<file path="src/rtl/fifo_wptr_wstatus.sv">
// Write-side pointer and status controller for the asynchronous FIFO.
// Tracks binary/Gray write pointers and derives full, almost-full, fill level, free space and overflow.
module fifo_wptr_wstatus #(
  parameter int Address = 3
) (
  input  logic               Wclk,
  input  logic               Wrst,
  input  logic               Winc,
  input  logic [Address:0]   Wq2_rptr,
  input  logic [Address:0]   Wafull_th,
  input  logic               Wovf_clr,
  output logic               Wen,
  output logic [Address-1:0] Wadder,
  output logic [Address:0]   Wptr,
  output logic               Wfull,
  output logic               Wafull,
  output logic [Address:0]   Wcount,
  output logic [Address:0]   Wfree,
  output logic               Wovf
);

  localparam logic [Address:0] DEPTH = (Address+1)'(1) << Address;

  logic [Address:0] wbin;
  logic [Address:0] wbin_next;
  logic [Address:0] wgray_next;
  logic [Address:0] rbin;
  logic [Address:0] count_next;

  assign Wen    = Winc & ~Wfull;
  assign Wadder = wbin[Address-1:0];

  // Each binary bit is the XOR of all Gray bits at or above it.
  always_comb begin
    rbin = '0;
    for (int unsigned i = 0; i <= Address; i++) begin
      rbin[i] = ^(Wq2_rptr >> i);
    end
  end

  always_comb begin
    wbin_next  = wbin + {{Address{1'b0}}, Wen};
    wgray_next = (wbin_next >> 1) ^ wbin_next;
    count_next = wbin_next - rbin;
  end

  always_ff @(posedge Wclk or posedge Wrst) begin
    if (Wrst) begin
      wbin   <= '0;
      Wptr   <= '0;
      Wcount <= '0;
      Wfree  <= DEPTH;
      Wfull  <= 1'b0;
      Wafull <= 1'b0;
      Wovf   <= 1'b0;
    end else begin
      wbin   <= wbin_next;
      Wptr   <= wgray_next;
      Wcount <= count_next;
      Wfree  <= DEPTH - count_next;
      Wfull  <= (count_next == DEPTH);
      Wafull <= (Wafull_th != '0) && (count_next >= Wafull_th);
      if (Winc && Wfull)
        Wovf <= 1'b1;
      else if (Wovf_clr)
        Wovf <= 1'b0;
    end
  end

endmodule

</file>
<file path="config.mk">
export PLATFORM = ihp-sg13g2
export DESIGN_NAME = fifo_wptr_wstatus
export DESIGN_NICKNAME = d
export VERILOG_FILES = /design/src/rtl/fifo_wptr_wstatus.sv
export SDC_FILE = /design/constraint.sdc
export NUM_CORES = 1
export LEC_CHECK = 0
export BUFFER_PORTS_ARGS = -buffer_cell sg13g2_buf_2
export CAP_MARGIN = 30
export CORE_MARGIN = 20
export CORE_UTILIZATION = 56
export CTS_CLUSTER_DIAMETER = 200
export DETAILED_ROUTE_END_ITERATION = 10
export PLACE_DENSITY = 0.83
export SLEW_MARGIN = 10
export SYNTH_ARGS = -nofsm -noshare
export SYNTH_HDL_FRONTEND = slang
export SYNTH_SLANG_ARGS = --single-unit
</file>
<file path="constraint.sdc">
create_clock -name Wclk -period 1.9 [get_ports Wclk]
set_input_delay 0 -clock Wclk [delete_from_list [all_inputs] [get_ports Wclk]]
set_output_delay 0 -clock Wclk [all_outputs]
set_load 0.05 [all_outputs]
</file>
======== After elaboration in Yosys (flattened, before gate mapping) ========
Index checks and enable logic that the tools add are counted.
cells by class
  $add $sub $neg .......................... 3
  multiply operators ...................... 0
  div/mod/pow operators ................... 0
  $lt $le $gt $ge ......................... 1
  eq/ne operators ......................... 1
  shifts and indexed selects .............. 0
  mux-type cells .......................... 2
  bitwise logic cells ..................... 3
  reductions and logical operators ........ 8
operator list
  operator                                      count
  4-bit XOR reduction                           4
  4-bit by 1-bit adder with 4-bit output        1
  4-bit equality test, second input constant    1
  4-bit greater-or-equal comparator             1
  4-bit nonzero test                            1
  4-bit subtractor                              1
  4-bit subtractor, first input constant        1
  3-bit by 4-bit bitwise XOR with 4-bit output  1
  1-bit logical AND                             2
  1-bit 2-to-1 mux                              2
  2-bit nonzero test                            1
  1-bit bitwise AND                             1
  1-bit NOT                                     1
storage, ports and cells
  bits in registers ....................... 19
  latch bits .............................. 0
  RAM bits ................................ 0
  ROM bits ................................ 0
  bits of input ports ..................... 12
  output and inout port bits .............. 19
  word-level logic and storage cells ...... 25
  memories ................................ 0

======== Depth between registers and ports, before layout ========
  depth after elaboration ................. 6
  depth in mapped cells ................... 9
  gate-level depth less buffers ........... 9

======== Worst setup path after synthesis ========
No wires, ideal clock.
  path kind ............................... flip-flop to flip-flop
  start point ............................. register Wfull
  end point ............................... register Wfree[3]
  library setup time ...................... 124 ps
  arrival time ............................ 1519 ps
  path slack .............................. 257 ps
  cell stages (with the launch flop) ...... 10
  buffers on the path ..................... 0
  period minus slack after synthesis ...... 1643 ps
  cell sequence ........................... dfrbpq_1 > nand2b_2 > inv_4 > mux2_2 > a21o_2 > o21ai_1 > and3_1 > and3_1 > nor2_2 > xor2_1
between the ends
  longest elaborated chain between the ends .. 5
ends and longest elaborated chain
  item                                    line  RTL
  start: declaration                      15    output logic Wfull,
  start signal: assignment                61    Wfull <= (count_next == DEPTH);
  1-bit NOT                               30    assign Wen = Winc & ~Wfull;
  1-bit bitwise AND                       30
  net Wen                                 12    output logic Wen,
  4-bit by 1-bit adder with 4-bit output  42    wbin_next = wbin + {{Address{1'b0}}, Wen};
  4-bit subtractor                        44    count_next = wbin_next - rbin;
  4-bit subtractor                        60    Wfree <= DEPTH - count_next;
  end signal: assignment                  60
  end: declaration                        18    output logic [Address:0] Wfree,
The timed path passes the listed nets, and every way through them passes these cells.
A chain may end at the register's enable or synchronous reset.

======== Worst setup path after layout ========
  start point ............................. register Wfull
  end point ............................... register Wafull
between the ends
  longest elaborated chain between the ends .. 6
ends and longest elaborated chain
  item                                    line  RTL
  1-bit NOT                               30
  1-bit bitwise AND                       30
  4-bit by 1-bit adder with 4-bit output  42
  net wbin_next[0]                        25    logic [Address:0] wbin_next;
  4-bit subtractor                        44
  4-bit greater-or-equal comparator       62    Wafull <= (Wafull_th != '0) && (count_next >= Wafull_th);
  1-bit logical AND                       62
  end signal: assignment                  62
  end: declaration                        16    output logic Wafull,
The timed path passes the listed nets, and every way through them passes these cells.

==> impl_metrics.ini <==
[cts]
htree_levels = 2
root_buffer = buf_2
ctsLongestPathBuffers = 2
hold_buffers = 0
ctsResizeCount = 0
cts_buffers = 5
clk_pin_slew_ps = 60
post-cts-setup-buffers = 0
cts_tree = built
clock_latency_ps = 190
cts.sinks = 17

[floorplanning]
num_rows = 16
tapCellCount = 0
die_h_um = 105
io_pins = 31
core_um2 = 3950
start_util_pct = 60.8
dieWidth_um = 105
die_area_um2 = 11100

[outcome]
status = complete, no violations

[power_and_ir_drop]
leakagePower_nw = 89.4
power_density_nw_per_um2 = 845
ir_drop_v = 0.00601
finalPower_mw = 2.31

[setup_path]
cp_max_fo = 8
required_ps = 1960
worstSetupEndpointType = flip-flop
critical_path_arrival_ps = 1690
worst_setup_path_start_kind = flip-flop
criticalPathCategory = flip-flop to flip-flop

[logic_synthesis]
yosysSeqAreaShare_pct = 34.7
synth_largest_area_cell = dfrbpq_1
synthCells = 169
synth_most_common_cell = o21ai_1
syn_avg_cell_area_um2 = 14.2
synth_ff_type = dfrbpq_1
ys_top_cells_by_count = o21ai_1 (18), dfrbpq_1 (17), xnor2_1 (16), inv_1 (15), a21oi_1 (13)
ys_types = 36
synth_fp_nets = 181
netlist_area_um2 = 2400
synth.top_cell.area_share_pct = 34.7
synth-seq-cells = 17
yosysWarnings = 1
synth_area_leaders = dfrbpq_1 (35%), xnor2_1 (9.7%), o21ai_1 (6.8%)

[job]
drv_cap = 0

[timing]
clock.fmax_ghz = 0.612
max_slew.worst_pin.slew_ps = 364
setup_viol = 0
setup_tns_ps = 0
hold_viol_final = 0
rsz0062_at_grt = no
drv_fanout = 0
finalCritPeriodShare_pct = 86.0
slew_headroom_pct = 85.5
fin_skew_ps = 4.74
slew_viol_final = 0
post-route-min-period_ps = 1630

[global_routing]
antenna_found_initial = 0
grt_pass1_vias = 1265
grt_pass1_wl_um = 7960
gr-total-overflow = 0
grtUsageTotal_pct = 6.58
grt_max_degree = 9

[route]
wire_per_inst_um = 23.7
antenna_left = 0
highest_layer = Metal5
drtIter0Drc = 147
dr_wl_metal3_um = 2080
dr.pass1.iters = 4
wl_metal2_um = 2530
drc = 0
vias = 1350
vias_per_cell = 6.37
routed_wl_um = 5020
wl_metal4_um = 412

[layout]
drive_gt1_share_pct = 25.0
post-route-util_pct = 69.3
register_area_um2 = 833
multi_input_area_um2 = 1390
layout.nets = 223
final.fill_count = 204
diodes = 0
area_delta_synth_final_pct = 14.1

[worst_hold_path]
min_path_type = primary input to flip-flop

[placed_design]
port_buffers = 30
place.gp.congestion = 0.489
dp_hpwl_um = 4180
## layer usage
metal / global-route usage [%] / vias up
Metal3: 9.13 / 81
Metal4: 0.847 / 2
Metal1: - / 678
Metal2: 17.6 / 589
Metal5: 0 / -
## logic make-up after synthesis
family,count (synthesis),synth area share [%]
xor+xnor,20,12.1
flops,17,34.7
simple gates,62,24.7
mux,4,3.25
compound gates,43,18.0
buf+inv,23,7.26
## placed cells by master (no fill, tap or decap)
| cell | Yosys | final |
|---|---|---|
| or2_2 | 2 | 2 |
| nor4_2 | 1 | 1 |
| mux2_1 | 1 | 1 |
| buf_2 | 0 | 35 |
| nor2_1 | 12 | 12 |
| a21o_2 | 1 | 1 |
| nand2b_1 | 2 | 2 |
| a21oi_2 | 3 | 3 |
| o21ai_1 | 18 | 18 |
| nor2b_1 | 2 | 2 |
| inv_1 | 15 | 18 |
| nand2_1 | 11 | 11 |
| a221oi_1 | 1 | 1 |
| nand3_1 | 7 | 7 |
| a21oi_1 | 13 | 13 |
| nand4_1 | 4 | 4 |
| nor3_1 | 6 | 6 |
| nor3_2 | 1 | 1 |
| dfrbpq_1 | 17 | 17 |
| nand3b_1 | 2 | 2 |
| nor4_1 | 1 | 1 |
| buf_1 | 3 | 11 |
| a22oi_1 | 6 | 6 |
| xnor2_1 | 16 | 16 |
| mux2_2 | 3 | 3 |
| inv_4 | 1 | 1 |
| or3_1 | 2 | 2 |
| a21o_1 | 1 | 1 |
| nand2_2 | 1 | 1 |
| and3_1 | 3 | 3 |
| and2_1 | 1 | 1 |
| nor2_2 | 3 | 3 |
| nand2b_2 | 1 | 1 |
| xor2_1 | 4 | 4 |
| inv_2 | 1 | 1 |
## cell type report
class	instances	area share, %
inverters	17	3.64
clock buffers	5	1.66
repair buffers	41	12.9
multi-input cells	129	50.8
clock inverters	3	0.596
flip-flops and latches	17	30.4
## worst max-delay path, cell delays in order (launching register included)
cell      delay [ps]
dfrbpq_1         220
nand2b_2         210
inv_4             50
buf_1            170
xnor2_1          260
inv_1             90
a21oi_1           80
nand3_1          120
a22oi_1          120
o21ai_1           90
o21ai_1           90
## power breakdown
part	switching, mW	total [mW]	internal [mW]
Clock	0.0811	0.138	0.0570
Combinational	0.884	1.36	0.473
Sequential	0.0612	0.817	0.756
Total	1.03	2.31	1.29
## state kept, by name, indices dropped and copies added, names as in the netlist
signal,count
Wptr,4
Wafull,1
Wcount,3
Wovf,1
Wfree,4
wbin,3
Wfull,1
## worst paths after layout
path,start,to,slack [ps],depth (start not counted)
max reg2reg,Wfull$_DFF_PP0_,Wafull$_DFF_PP0_,270,10
min reg2reg,Wovf$_DFFE_PP0P_,Wovf$_DFFE_PP0P_,310,2
min in group asynchronous,Wrst,wbin[2]$_DFF_PP0_,180,2
max,Wfull$_DFF_PP0_,Wafull$_DFF_PP0_,270,10
max in group asynchronous,Wrst,Wfree[2]$_DFF_PP0_,1450,3
min,Wovf_clr,Wovf$_DFFE_PP0P_,20,4
## through the flow
step	cell area, um^2	hold slack [ps]	setup slack, ps	cells
finish	2740	23.2	266	212
floorplan	2400	125	257	169
CTS	2740	13.6	285	212
global route	2740	25.7	68.9	212
global placement	2680	210	373	204
detailed placement	2680	216	323	204
Power figures use the tool's default switching activity.
